**config.mk**
```make
export PLATFORM = ihp-sg13g2
export DESIGN_NAME = alu_csr_bank
export DESIGN_NICKNAME = d
export VERILOG_FILES = /design/src/rtl/alu_csr_bank.sv
export SDC_FILE = /design/constraint.sdc
export NUM_CORES = 1
export LEC_CHECK = 0
export BUFFER_PORTS_ARGS = -buffer_cell sg13g2_buf_2
export CAP_MARGIN = 20
export CORE_ASPECT_RATIO = 0.75
export CORE_MARGIN = 20
export CORE_UTILIZATION = 24
export DETAILED_ROUTE_END_ITERATION = 8
export MAX_ROUTING_LAYER = Metal4
export SYNTH_ARGS = -nofsm -noshare
export SYNTH_HDL_FRONTEND = slang
export SYNTH_SLANG_ARGS = --single-unit
```
**constraint.sdc**
```tcl
create_clock -name clk -period 3.6 [get_ports clk]
set_clock_uncertainty 0.15 [all_clocks]
set_input_delay 0.54 -clock clk [delete_from_list [all_inputs] [get_ports clk]]
set_output_delay 0.54 -clock clk [all_outputs]
set_load 0.005 [all_outputs]
```
**src/rtl/alu_csr_bank.sv**
```systemverilog
// alu_csr_bank: byte-serial CSR bank for the ALU subsystem.
// Holds the CTRL register (k_val/c_val) and NUM_CH sum-of-results
// accumulators with read-clear, reached over a header+data context bus.
// Optional macro ALU_CSR_SAT_EN: accumulators saturate at all-ones
// instead of wrapping.
//
// Context bus: a byte is transferred on every cycle ctx_val is high; there
// is no back-pressure. Read data comes back on ctx_out, one byte per cycle,
// flagged by ctx_out_val; ctx_out is held at zero when ctx_out_val is low.
module alu_csr_bank #(
    parameter int DATA_W = 32,
    parameter int NUM_CH = 4,
    localparam int BYTES = DATA_W / 8
) (
    input  logic                     clk,
    input  logic                     rst_n,
    input  logic                     ctx_val,
    input  logic [7:0]               ctx_in,
    input  logic [NUM_CH-1:0]        alu_ready,
    input  logic [NUM_CH*DATA_W-1:0] alu_result,
    output logic [7:0]               ctx_out,
    output logic                     ctx_out_val,
    output logic [7:0]               k_val,
    output logic [7:0]               c_val,
    output logic                     busy
);
    localparam int CW = $clog2(BYTES + 1);
    localparam logic [6:0]  CTRL_ADDR = 7'h20;
    localparam logic [31:0] FILL      = 32'hDEADBEEF;

    typedef enum logic [2:0] {IDLE, WR_DATA, WR_COMMIT, RD_DELAY, RD_DATA} state_t;

    state_t                     state;
    state_t                     state_nxt;
    logic                       ctx_val_r;
    logic [7:0]                 ctx_in_r;
    logic [6:0]                 addr;
    logic [CW-1:0]              cnt;
    logic                       last_byte;
    logic [DATA_W-1:0]          wr_word;
    logic [DATA_W-1:0]          rd_shift;
    logic [DATA_W-1:0]          rd_word;
    logic [7:0]                 ctx_out_r;
    logic                       ctx_out_val_r;
    logic [15:0]                ctrl;
    logic [NUM_CH*DATA_W-1:0]   sor_flat;

    assign last_byte = (cnt == CW'(BYTES - 1));
    assign k_val     = ctrl[7:0];
    assign c_val     = ctrl[15:8];
    assign busy      = (state != IDLE);

    // Register the context bus once; the FSM only looks at these copies.
    always_ff @(posedge clk or negedge rst_n) begin
        if (!rst_n) begin
            ctx_val_r <= 1'b0;
            ctx_in_r  <= 8'h00;
        end else begin
            ctx_val_r <= ctx_val;
            ctx_in_r  <= ctx_in;
        end
    end

    // FSM state register.
    always_ff @(posedge clk or negedge rst_n) begin
        if (!rst_n) state <= IDLE;
        else        state <= state_nxt;
    end

    // FSM next state; bytes arriving outside IDLE/WR_DATA are dropped.
    always_comb begin
        state_nxt = state;
        case (state)
            IDLE:      if (ctx_val_r) state_nxt = ctx_in_r[7] ? WR_DATA : RD_DELAY;
            WR_DATA:   if (ctx_val_r && last_byte) state_nxt = WR_COMMIT;
            WR_COMMIT: state_nxt = IDLE;
            RD_DELAY:  state_nxt = RD_DATA;
            RD_DATA:   if (last_byte) state_nxt = IDLE;
            default:   state_nxt = IDLE;
        endcase
    end

    // Address latch, byte counter, write assembly and read serialisation.
    always_ff @(posedge clk or negedge rst_n) begin
        if (!rst_n) begin
            addr          <= 7'h00;
            cnt           <= '0;
            wr_word       <= '0;
            rd_shift      <= '0;
            ctx_out_r     <= 8'h00;
            ctx_out_val_r <= 1'b0;
        end else begin
            ctx_out_r     <= 8'h00;
            ctx_out_val_r <= 1'b0;
            case (state)
                IDLE: if (ctx_val_r) addr <= ctx_in_r[6:0];
                WR_DATA: if (ctx_val_r) begin
                    wr_word <= {wr_word[DATA_W-9:0], ctx_in_r};
                    cnt     <= cnt + CW'(1);
                end
                WR_COMMIT: cnt <= '0;
                RD_DELAY:  rd_shift <= rd_word;
                RD_DATA: begin
                    ctx_out_r     <= rd_shift[DATA_W-1 -: 8];
                    ctx_out_val_r <= 1'b1;
                    rd_shift      <= {rd_shift[DATA_W-9:0], 8'h00};
                    cnt           <= last_byte ? '0 : cnt + CW'(1);
                end
                default: ;
            endcase
        end
    end

    // Read mux: unmapped addresses return the repeating DE AD BE EF fill.
    always_comb begin
        rd_word = '0;
        for (int i = 0; i < BYTES; i++) begin
            rd_word[DATA_W-1-8*i -: 8] = FILL[31-8*(i%4) -: 8];
        end
        if (addr == CTRL_ADDR) rd_word = DATA_W'(ctrl);
        for (int n = 0; n < NUM_CH; n++) begin
            if (addr == 7'(36 + 4*n)) rd_word = sor_flat[n*DATA_W +: DATA_W];
        end
    end

    // CTRL keeps only 16 bits; upper write bits are discarded.
    always_ff @(posedge clk or negedge rst_n) begin
        if (!rst_n)                                          ctrl <= 16'h0000;
        else if (state == WR_COMMIT && addr == CTRL_ADDR)    ctrl <= wr_word[15:0];
    end

    for (genvar n = 0; n < NUM_CH; n++) begin : g_ch
        localparam logic [6:0] SOR_ADDR = 7'(36 + 4*n);
        logic              wr_hit;
        logic              rc_hit;
        logic [DATA_W-1:0] res;
        logic [DATA_W-1:0] acc;
        logic [DATA_W-1:0] sor;

        assign wr_hit = (state == WR_COMMIT) && (addr == SOR_ADDR);
        assign rc_hit = (state == RD_DELAY) && (addr == SOR_ADDR);
        assign res    = alu_result[n*DATA_W +: DATA_W];
`ifdef ALU_CSR_SAT_EN
        logic [DATA_W:0] sum;
        assign sum = {1'b0, sor} + {1'b0, res};
        assign acc = sum[DATA_W] ? {DATA_W{1'b1}} : sum[DATA_W-1:0];
`else
        assign acc = sor + res;
`endif
        assign sor_flat[n*DATA_W +: DATA_W] = sor;

        // Accumulator: bus write beats read-clear beats accumulation.
        always_ff @(posedge clk or negedge rst_n) begin
            if (!rst_n)                      sor <= '0;
            else if (wr_hit)                 sor <= wr_word;
            else if (rc_hit && alu_ready[n]) sor <= res;
            else if (rc_hit)                 sor <= '0;
            else if (alu_ready[n])           sor <= acc;
        end
    end

    // Output stage: one more register after the read serialiser.
    always_ff @(posedge clk or negedge rst_n) begin
        if (!rst_n) begin
            ctx_out     <= 8'h00;
            ctx_out_val <= 1'b0;
        end else begin
            ctx_out     <= ctx_out_r;
            ctx_out_val <= ctx_out_val_r;
        end
    end
endmodule

```
==> results of run 1 <==
-- area by class of cell --
type | count | area [sq um]
multi-input cells | 1996 | 19900
inverters | 100 | 544
flip-flops and latches | 248 | 12100
repair buffers | 383 | 3090
fillers | 10111 | 109000
clock buffers | 41 | 1860
-- power groups by stage --
stage / combinational [mW] / sequential (mW) / clock (mW)
after floorplan: 5.26 / 5.47 / 0
after global placement: 5.42 / 6.76 / 0
after detailed placement: 5.53 / 6.78 / 0
after CTS: 5.57 / 6.75 / 2.56
after global routing: 6.27 / 6.91 / 2.66
final: 5.72 / 6.82 / 2.58
-- flip-flops by register name, summed over array words and instances, names as in the netlist --
name	flops
ctx_out_val_r	1
g_ch.sor	128
cnt	3
ctx_out	8
rd_shift	32
ctx_in_r	8
ctx_out_val	1
ctrl	16
ctx_val_r	1
ctx_out_r	8
state	3
addr	7
wr_word	32
-- final timing paths --
kind / slack (ns) / endpoint / depth (start not counted)
setup / recovery: 0.62 / g_ch[0].sor[30] / 16
hold / removal: 0.04 / ctx_out[3] / 0
setup reg to reg: 0.63 / g_ch[0].sor[30] / 15
hold reg to reg: 0.04 / ctx_out[3] / 0
max in group asynchronous: 1.93 / g_ch[0].sor[10] / 5
min in group asynchronous: 0.51 / wr_word[5] / 2
-- per-layer routing --
metal | up-vias | routed length [um] | track usage
Metal1 | 9559 | - | -
Metal2 | 9162 | 46800 | 0.152
Metal3 | 580 | 56400 | 0.142
Metal4 | 0 | 3650 | 0.000301
Metal5 | - | 0 | -
-- synth_stat cells --
cell type    n  share of area
mux2_1      86          0.044
buf_1      377          0.076
and4_1       1        0.00041
nor2_1     238          0.048
buf_2       28         0.0071
nand3_1     77          0.020
o21ai_1    416           0.11
nor4_2       2         0.0012
nand2_1    279          0.057
and2_1      60          0.015
a22oi_1    119          0.036
and3_1      17         0.0060
a21oi_2      2        0.00081
a221oi_1    79          0.032
nand3b_1    14         0.0050
nor3_1      51          0.013
nor4_1      11         0.0033
xor2_1      63          0.026
and3_2       2        0.00071
dfrbpq_1   248           0.34
a21o_1      48          0.017
nand2b_1    71          0.018
nand4_1     22         0.0067
buf_8        2         0.0013
nor2b_1     21         0.0053
inv_1      100          0.015
or3_1       16         0.0057
buf_4        7         0.0028
a21oi_1    164          0.042
or2_1       35         0.0089
or4_1        7         0.0028
xnor2_1     94          0.038
nor3_2       1        0.00046
-- critical path, stage by stage --
cell      delay [ns]
buf_2           0.07
xor2_1          0.12
nand4_1         0.24
nor4_2          0.20
nand4_1         0.29
and2_1          0.19
a221oi_1        0.14
nand4_1         0.21
a22oi_1         0.15
or4_1           0.15
nand3_1         0.10
a21oi_2         0.11
xor2_1          0.15
o21ai_1         0.09
a221oi_1        0.16
o21ai_1         0.08
-- logic make-up (layout without fill, tap and decap cells) --
group,Yosys count,after routing,synth area share
AOI/OAI and AO/OA,828,828,0.233
xor gates and xnor gates,157,157,0.0637
buffers and inverters,514,524,0.103
DFF,248,248,0.340
muxes,86,86,0.0436
and+or+nand+nor,925,925,0.217
==> reports/results.tsv, run 1 <==
stage	metric	value	unit
min_path	min-delay-start	ctx_out_r[3]	
routing	first_pass_iters	4	
place	place_area	35700	sq um
power_and_ir_drop	fin_total_pwr	15.1	mW
setup_path	cp-startpoint	alu_result[17]	
timing	finalSetupViolations	0	
timing	post-route-period-util	0.829	
routing	post_drt_via_cell_ratio	6.97	
setup_path	end_kind	flop	
floorplan	rows	87	
routing	vias	19301	
setup_path	cp.arrival	2.98	ns
timing	drv_fanout	0	
final_layout	nets	2912	
clocking	clk_pin_slew_worst_paths	0.02	ns
final_layout	syn_to_final_growth	5.07	%
final_layout	final_cell_mix	o21ai_1, nand2_1, dfrbpq_1	
global_routing	grt_pass1_wl	151000	um
power_and_ir_drop	power_switching	5.62	mW
timing	fin_ws	0.617	ns
clocking	clock-sinks	248	
power_and_ir_drop	switching_share	0.371	
power_and_ir_drop	combPwrFrac	0.378	
synthesis	syn_inst	2758	
setup_path	r2r-start	g_ch[0].sor[17]	
synthesis	synth_nets	2901	
global_routing	grt_util_all_layers	0.102	
setup_path	start_kind	input pin	
setup_path	critPathRequiredTime	3.59	ns
job	maxCapViolations	0	
global_routing	grt_pass1_vias	19026	
clocking	cts_root_buf	buf_16	
timing	finalCriticalPeriod	2.98	ns
clocking	postCtsHoldBufs	0	
clocking	insertion_delay	0.27	ns
place	io_buffers	168	
timing	final_hold_viol_count	0	
floorplan	tap_cells	0	
timing	drv_slew	0	
routing	drt_iter0_drc	1132	
setup_path	path_class	input pin to flop	
synthesis	syn_avg_cell_area	13.0	sq um
final_layout	n_antenna_cell	0	
synthesis	synth_cell_types	33	
final_layout	stdcell_count	2768	
setup_path	crit_fanout	5	
power_and_ir_drop	pwr_density_cell	402	nW/um^2
place	place_ws	0.308	ns
floorplan	fp.dieH	374	um
clocking	cts_tree	done	
global_routing	antenna_found_initial	2	
timing	slew_headroom	0.746	
floorplan	die_area	182000	sq um
place	gp_congestion	0.737	
power_and_ir_drop	p_int	9.50	mW
floorplan	die_w	486	um
timing	rsz0062_at_grt	no	
synthesis	syn_area	35800	sq um
final_layout	stdcell_area	37600	sq um
floorplan	core-area	146000	sq um
clocking	cts_max_level	3	
global_routing	gr-total-overflow	0	
power_and_ir_drop	seq_power_share	0.451	
floorplan	start_util	0.244	
routing	wl	107000	um
synthesis	ys_ff_latch	248	
place	post-place-cells	2727	
power_and_ir_drop	leakagePower	6980	nW
synthesis	synth.yosys.seq_area_share	0.340	
routing	antenna_left	0	
final_layout	layout-drive-gt1-share	0.0788	
timing	whs	0.0410	ns
final_layout	layout_commonest_cell	o21ai_1	
clocking	cts-buffers-inserted	40	
routing	wl_per_cell	38.6	um
timing	max_freq	0.335	GHz
run_status	status	completed	
power_and_ir_drop	p_clk_frac	0.171	
clocking	postCtsSetupBuffers	0	
power_and_ir_drop	peakVddDrop	29.6	mV
global_routing	grt_max_degree	9	
timing	fin_tns_setup	0	ns
final_layout	final_util	0.257	
floorplan	pin_count	169	
min_path	holdCritPathClass	flop to flop	
timing	tightest_slew	0.638	ns
place	place_hpwl	87900	um
clocking	clockBufferDepth	3	
routing	drc	0	
synthesis	ys_warn_count	1	
clocking	ctsResizeCount	0	
Power figures use the tool's default switching activity.
==> run 2, diff against run 1 <==
==> constraint.sdc (replaced) <==
create_clock -name clk -period 2.85 [get_ports clk]
set_clock_uncertainty 0.15 [all_clocks]
set_input_delay 0.4275 -clock clk [delete_from_list [all_inputs] [get_ports clk]]
set_output_delay 0.4275 -clock clk [all_outputs]
set_load 0.005 [all_outputs]
==> run 2 against run 1 <==
Effect of this change:
- setup slack worse by 0.41 ns
- sequential share of layout area down 1.1 points
- utilization up 0.90 points
- power up 28%
- highest routed layer unchanged
- critical path type is now flop to flop
- design area up 3.5%
- register-to-register slack worse by 0.43 ns
- routed wire length up 1.3%
- critical path depth up 1
==> reports/results.tsv, run 2 (same netlist as run 1, synthesis figures left out) <==
stage	metric	value	unit	change
power_and_ir_drop	switching_share	0.369		was 0.371
final_layout	fill_cells	10099		was 10,111
setup_path	path_class	flop to flop		was input pin to flop
setup_path	reg2reg_slack	0.20	ns	was 0.63 ns
place	place_area	37000	sq um	was 35,700 sq um
setup_path	cp.arrival	2.63	ns	was 2.98 ns
setup_path	r2r-start	g_ch[2].sor[1]		was g_ch[0].sor[17]
timing	max_freq	0.378	GHz	
timing	slew_headroom	0.806		was 0.746
place	place_hpwl	89500	um	was 87,900 um
setup_path	end_kind	flop		unchanged
timing	rsz0062_at_grt	yes		was no
min_path	holdCritPathClass	flop to flop		unchanged
global_routing	grt_pass1_vias	19591		was 19,026
job	maxCapViolations	0		unchanged
final_layout	ff_latch_area	12200	sq um	was 12,100 sq um
power_and_ir_drop	pwr_density_cell	497	nW/um^2	was 402 nW/um^2
final_layout	final_cell_mix	o21ai_1, buf_1, nand2_1		was o21ai_1, nand2_1, dfrbpq_1
routing	post_drt_via_cell_ratio	6.71		was 6.97
final_layout	layout-drive-gt1-share	0.0912		was 0.0788
final_layout	n_antenna_cell	0		unchanged
place	place_ws	-0.169	ns	was 0.308 ns
min_path	min_path_cells	0		unchanged
routing	antenna_left	0		unchanged
timing	fin_tns_setup	0	ns	unchanged
final_layout	reg.largest.list	g_ch.sor: 128 flops, rd_shift: 32 flops, wr_word: 32 flops		unchanged
power_and_ir_drop	seq_power_share	0.436		was 0.451
clocking	cts_tree	done		unchanged
floorplan	start_util	0.244		unchanged
clocking	cts_root_buf	buf_16		unchanged
global_routing	grt_util_all_layers	0.104		was 0.102
power_and_ir_drop	fin_total_pwr	19.3	mW	was 15.1 mW
floorplan	fp.dieH	374	um	unchanged
timing	drv_slew	0		unchanged
clocking	postCtsHoldBufs	0		unchanged
setup_path	r2r_end	g_ch[2].sor[29]		was g_ch[0].sor[30]
floorplan	die_area	182000	sq um	unchanged
global_routing	antenna_found_initial	1		was 2
power_and_ir_drop	p_int	12.2	mW	was 9.50 mW
final_layout	multiInputGateArea	20000	sq um	was 19,900 sq um
timing	final_hold_viol_count	0		unchanged
power_and_ir_drop	power_switching	7.13	mW	was 5.62 mW
final_layout	syn_to_final_growth	8.77	%	was 5.07%
final_layout	stdcell_area	38900	sq um	was 37,600 sq um
min_path	min-delay-start	ctx_out_r[5]		was ctx_out_r[3]
clocking	cts_max_level	3		unchanged
final_layout	regMostFlops	g_ch.sor		unchanged
power_and_ir_drop	leakagePower	6900	nW	was 6980 nW
run_status	status	completed		unchanged
power_and_ir_drop	p_clk_frac	0.168		was 0.171
timing	post-route-period-util	0.929		
global_routing	gr-total-overflow	0		unchanged
clocking	clock-sinks	248		unchanged
power_and_ir_drop	combPwrFrac	0.396		was 0.378
global_routing	grt_pass1_wl	153000	um	was 151,000 um
final_layout	nets	3071		was 2,912
routing	wl_per_cell	37.0	um	was 38.6 um
routing	first_pass_iters	4		unchanged
routing	wl	108000	um	was 107,000 um
floorplan	tap_cells	0		unchanged
routing	drt_iter0_drc	1045		was 1,132
timing	whs	0.0411	ns	was 0.0410 ns
place	gp_congestion	0.722		was 0.737
timing	finalCriticalPeriod	2.65	ns	
clocking	insertion_delay	0.27	ns	about the same
final_layout	stdcell_count	2927		was 2,768
setup_path	crit_fanout	5		unchanged
setup_path	critPathRequiredTime	2.83	ns	was 3.59 ns
timing	drv_fanout	0		unchanged
global_routing	grt_max_degree	9		unchanged
clocking	cts-buffers-inserted	40		unchanged
timing	fin_ws	0.203	ns	was 0.617 ns
final_layout	final_util	0.266		was 0.257
final_layout	layout_commonest_cell	o21ai_1		unchanged
floorplan	pin_count	169		unchanged
floorplan	rows	87		unchanged
routing	drc	0		unchanged
floorplan	core-area	146000	sq um	unchanged
floorplan	die_w	486	um	unchanged
setup_path	start_kind	flop		was input pin
timing	finalSetupViolations	0		unchanged
power_and_ir_drop	peakVddDrop	8.61	mV	was 29.6 mV
min_path	worstHoldEndpoint	ctx_out[5]		was ctx_out[3]
routing	vias	19648		was 19,301
setup_path	rr_worst_depth	17		was 15
place	post-place-cells	2882		was 2,727
final_layout	largest_reg_flops	128		unchanged
clocking	clk_pin_slew_worst_paths	0.03	ns	was 0.02 ns
clocking	clockBufferDepth	3		unchanged
timing	tightest_slew	0.487	ns	was 0.638 ns
place	io_buffers	168		unchanged
-- run 2: final cells by class --
| cell class | count | area share |
|---|---|---|
| Multi-Input combinational cell | 1996 | 0.513 |
| Sequential cell | 248 | 0.312 |
| Timing Repair Buffer | 542 | 0.113 |
| Clock buffer | 41 | 0.0478 |
| Inverter | 100 | 0.0140 |
-- run 2: per-layer routing --
layer,part of all wire,routed length (um),global-route usage
Metal5,0,0,-
Metal4,0.030,3280,0.000856
Metal3,0.53,57100,0.145
Metal2,0.44,47900,0.153
-- run 2: critical path: stages, from the launching register on --
cell	delay, ns
dfrbpq_1	0.24
a22oi_1	0.12
or3_1	0.18
o21ai_1	0.07
a22oi_1	0.16
nor3_1	0.14
buf_4	0.14
nor3_1	0.06
nor4_1	0.20
nor4_1	0.10
nor3_1	0.13
buf_2	0.12
o21ai_1	0.09
buf_1	0.09
xnor2_1	0.12
o21ai_1	0.15
a221oi_1	0.12
nor3_1	0.13
-- run 2: what timing repair did --
item	4_1_cts	5_1_grt
setup endpoints to repair	0	5
endpoints found under the hold margin	0	0
gates resized for setup	0	4
setup buffers	0	4
-- run 2: how the worst max path moves through the flow --
stage | start | end
6_report | g_ch[2].sor[1] | g_ch[2].sor[29]
3_3_place_gp | alu_result[17] | g_ch[0].sor[30]
3_5_place_dp | alu_result[17] | g_ch[0].sor[30]
2_1_floorplan | alu_result[16] | g_ch[0].sor[30]
5_1_grt | g_ch[0].sor[16] | g_ch[0].sor[30]
4_1_cts | g_ch[0].sor[16] | g_ch[0].sor[30]
-- run 2: power by group through the flow --
stage               Clock [mW]  Combinational (mW)  Sequential, mW
floorplan                    0                6.65            6.91
global placement             0                7.26            8.40
detailed placement           0                7.40            8.42
CTS                       3.22                7.46            8.39
global route              3.34                8.40            8.57
finish                    3.24                7.66            8.43
==> run 3, diff against run 2 <==
--- a/config.mk
+++ b/config.mk
@@ -10,6 +10,7 @@
 export CORE_ASPECT_RATIO = 0.75
 export CORE_MARGIN = 20
 export CORE_UTILIZATION = 24
+export CTS_CLUSTER_SIZE = 7
 export DETAILED_ROUTE_END_ITERATION = 8
 export MAX_ROUTING_LAYER = Metal4
 export SYNTH_ARGS = -nofsm -noshare
==> constraint.sdc (replaced) <==
create_clock -name clk -period 2.6 [get_ports clk]
set_clock_uncertainty 0.15 [all_clocks]
set_input_delay 0.39 -clock clk [delete_from_list [all_inputs] [get_ports clk]]
set_output_delay 0.39 -clock clk [all_outputs]
set_load 0.005 [all_outputs]
==> run 3 against run 2 <==
Effect of this change:
- the flow now finishes with violations (negative setup slack)
- cell count grew 6.3%
- sequential power up 8.8%
- die area unchanged
- highest routed layer unchanged
- clock-buffer cell count grew 8
- hold slack about the same
- via count rose by 3.7%
- flip-flop and latch count did not move
- clock power increased by 27%
- critical path type is now input pin to flop
- setup slack worse by 0.22 ns
- non-clock buffer count rose by 174
- global-route usage rose by 0.25 points
- critical path depth is 1 higher
==> reports/results.tsv, run 3 (same netlist as run 1, synthesis figures left out) <==
stage	metric	value	unit	change
run_status	status	finished, violations left		was completed
run_status	violations	negative setup slack		
routing	wl_per_cell	35.7	um	was 37.0 um
setup_path	critPathRequiredTime	2.60	ns	was 2.83 ns
floorplan	start_util	0.244		unchanged
routing	vias	20368		was 19,648
global_routing	grt_pass1_vias	20467		was 19,591
final_layout	fill_cells	10048		was 10,099
timing	drv_slew	0		unchanged
timing	final_hold_viol_count	0		unchanged
final_layout	syn_to_final_growth	14.9	%	was 8.77%
power_and_ir_drop	seq_power_share	0.410		was 0.436
power_and_ir_drop	peakVddDrop	15.4	mV	was 8.61 mV
setup_path	end_kind	flop		unchanged
place	io_buffers	168		unchanged
setup_path	path_class	input pin to flop		was flop to flop
power_and_ir_drop	switching_share	0.364		was 0.369
setup_path	slowest_stage	nand4_1		was dfrbpq_1
global_routing	grt_util_all_layers	0.106		was 0.104
clocking	cts_max_level	3		unchanged
final_layout	reg.largest.list	g_ch.sor: 128 flops, rd_shift: 32 flops, wr_word: 32 flops		unchanged
global_routing	antenna_found_initial	1		unchanged
place	gp_congestion	0.723		was 0.722
final_layout	nets	3250		was 3,071
timing	rsz0062_at_grt	yes		unchanged
floorplan	fp.dieH	374	um	unchanged
floorplan	pin_count	169		unchanged
clocking	cts-buffers-inserted	45		was 40
power_and_ir_drop	combPwrFrac	0.407		was 0.396
place	place_hpwl	91000	um	was 89,500 um
routing	wl	111000	um	was 108,000 um
power_and_ir_drop	fin_total_pwr	22.4	mW	was 19.3 mW
timing	fin_ws	-0.0139	ns	was 0.203 ns
floorplan	die_area	182000	sq um	unchanged
final_layout	final_cell_mix	buf_1, o21ai_1, nand2_1		was o21ai_1, buf_1, nand2_1
power_and_ir_drop	pwr_density_cell	545	nW/um^2	was 497 nW/um^2
final_layout	regMostFlops	g_ch.sor		unchanged
place	place_ws	-0.335	ns	was -0.169 ns
floorplan	rows	87		unchanged
routing	antenna_left	0		unchanged
timing	post-route-period-util	1.01		
setup_path	cp_num_buf_inv	3		unchanged
timing	whs	0.0413	ns	was 0.0411 ns
global_routing	gr-total-overflow	0		unchanged
power_and_ir_drop	p_int	14.2	mW	was 12.2 mW
floorplan	die_w	486	um	unchanged
setup_path	cpMostUsedCell	a221oi_1		was nor3_1
setup_path	crit_fanout	3		was 5
final_layout	largest_reg_flops	128		unchanged
clocking	cts_tree	done		unchanged
setup_path	timing.critical_path.max_delay_family	compound AO/OA/AOI/OAI gates		was simple AND/OR/NAND/NOR gates
setup_path	cp_slowest_stage_delay	0.21	ns	was 0.24 ns
clocking	insertion_delay	0.28	ns	was 0.27 ns
power_and_ir_drop	power_switching	8.16	mW	was 7.13 mW
clocking	clk_pin_slew_worst_paths	0.02	ns	was 0.03 ns
floorplan	core-area	146000	sq um	unchanged
final_layout	layout_commonest_cell	buf_1		was o21ai_1
timing	tightest_slew	0.524	ns	was 0.487 ns
setup_path	crit_chain	buf_2 -> xor2_1 -> nand4_1 -> buf_2 -> buf_1 -> nor3_1 -> a221oi_1 -> and2_1 -> a221oi_1 -> nand4_1 -> a22oi_1 -> or4_1 -> nand3_1 -> a21oi_2 -> xor2_1 -> o21ai_1 -> a221oi_1 -> o21ai_1		was a22oi_1 -> or3_1 -> o21ai_1 -> a22oi_1 -> nor3_1 -> buf_4 -> nor3_1 -> nor4_1 -> nor4_1 -> nor3_1 -> buf_2 -> o21ai_1 -> buf_1 -> xnor2_1 -> o21ai_1 -> a221oi_1 -> nor3_1
final_layout	layout-drive-gt1-share	0.118		was 0.0912
power_and_ir_drop	p_clk_frac	0.183		was 0.168
global_routing	grt_pass1_wl	158000	um	was 153,000 um
routing	first_pass_iters	4		unchanged
timing	finalSetupViolations	1		was 0
clocking	cts_root_buf	buf_16		unchanged
timing	max_freq	0.383	GHz	
min_path	holdCritPathClass	flop to flop		unchanged
global_routing	grt_max_degree	9		unchanged
floorplan	tap_cells	0		unchanged
final_layout	n_antenna_cell	0		unchanged
clocking	clock-sinks	248		unchanged
job	maxCapViolations	0		unchanged
setup_path	cp.arrival	2.61	ns	was 2.63 ns
power_and_ir_drop	leakagePower	6790	nW	was 6900 nW
timing	slew_headroom	0.791		was 0.806
timing	finalCriticalPeriod	2.61	ns	
routing	drt_iter0_drc	1106		was 1,045
timing	drv_fanout	0		unchanged
clocking	clockBufferDepth	3		unchanged
routing	drc	0		unchanged
routing	post_drt_via_cell_ratio	6.55		was 6.71
setup_path	start_kind	input pin		was flop
[run 3: changes by cell type in the layout (fill, tap and decap cells not counted), sizes merged]
cell,change
buf,+182
inv,+1
[run 3: routing by layer]
metal / GRT usage / routed length (um) / vias up
Metal1: - / - / 10258
Metal2: 0.159 / 49400 / 9533
Metal3: 0.147 / 57800 / 577
Metal4: 0.00155 / 3720 / 0
Metal5: - / 0 / -
[run 3: repair_timing]
item	in CTS	in global routing
endpoints found under the setup margin	4	34
pin swaps	11	81
setup buffers	20	26
hold buffers	0	0
gates resized for setup	1	56
[run 3: cell type report]
type | count | area, sq um | area share
Timing Repair Buffer | 716 | 6040 | 0.147
Sequential cell | 248 | 12200 | 0.296
Inverter | 100 | 544 | 0.0132
Multi-Input combinational cell | 1996 | 20100 | 0.490
Clock inverter | 1 | 10.9 | 0.000265
Clock buffer | 49 | 2220 | 0.0540
[run 3: per-stage QoR]
| step | area [sq um] | cells | setup TNS (ns) | utilization |
|---|---|---|---|---|
| floorplan | 35800 | 2758 | 0 | - |
| global placement | 38300 | 3024 | -2.13 | 0.262 |
| detailed placement | 38300 | 3024 | -3.04 | 0.262 |
| CTS | 40700 | 3094 | -0.00596 | 0.278 |
| global route | 41100 | 3110 | -1.00 | 0.281 |
| finish | 41100 | 3110 | -0.0139 | 0.281 |
[run 3: power by group through the flow]
stage	combinational [mW]	clock, mW	sequential, mW
global placement	8.36	0	9.11
CTS	8.65	4.06	9.10
global route	9.96	4.22	9.32
detailed placement	8.54	0	9.14
finish	9.13	4.10	9.17
floorplan	7.29	0	7.57
[run 3: worst paths after layout]
kind                            startpoint         endpoint  slack [ns]  cells past startpoint
max reg2reg                g_ch[0].sor[17]  g_ch[0].sor[30]       -0.01                     17
min reg2reg                   ctx_out_r[7]       ctx_out[7]        0.04                      0
max in group asynchronous            rst_n   g_ch[2].sor[1]        1.31                      4
min                           ctx_out_r[7]       ctx_out[7]        0.04                      0
max                         alu_result[17]  g_ch[0].sor[30]       -0.01                     18
min in group asynchronous            rst_n       wr_word[4]        0.42                      2
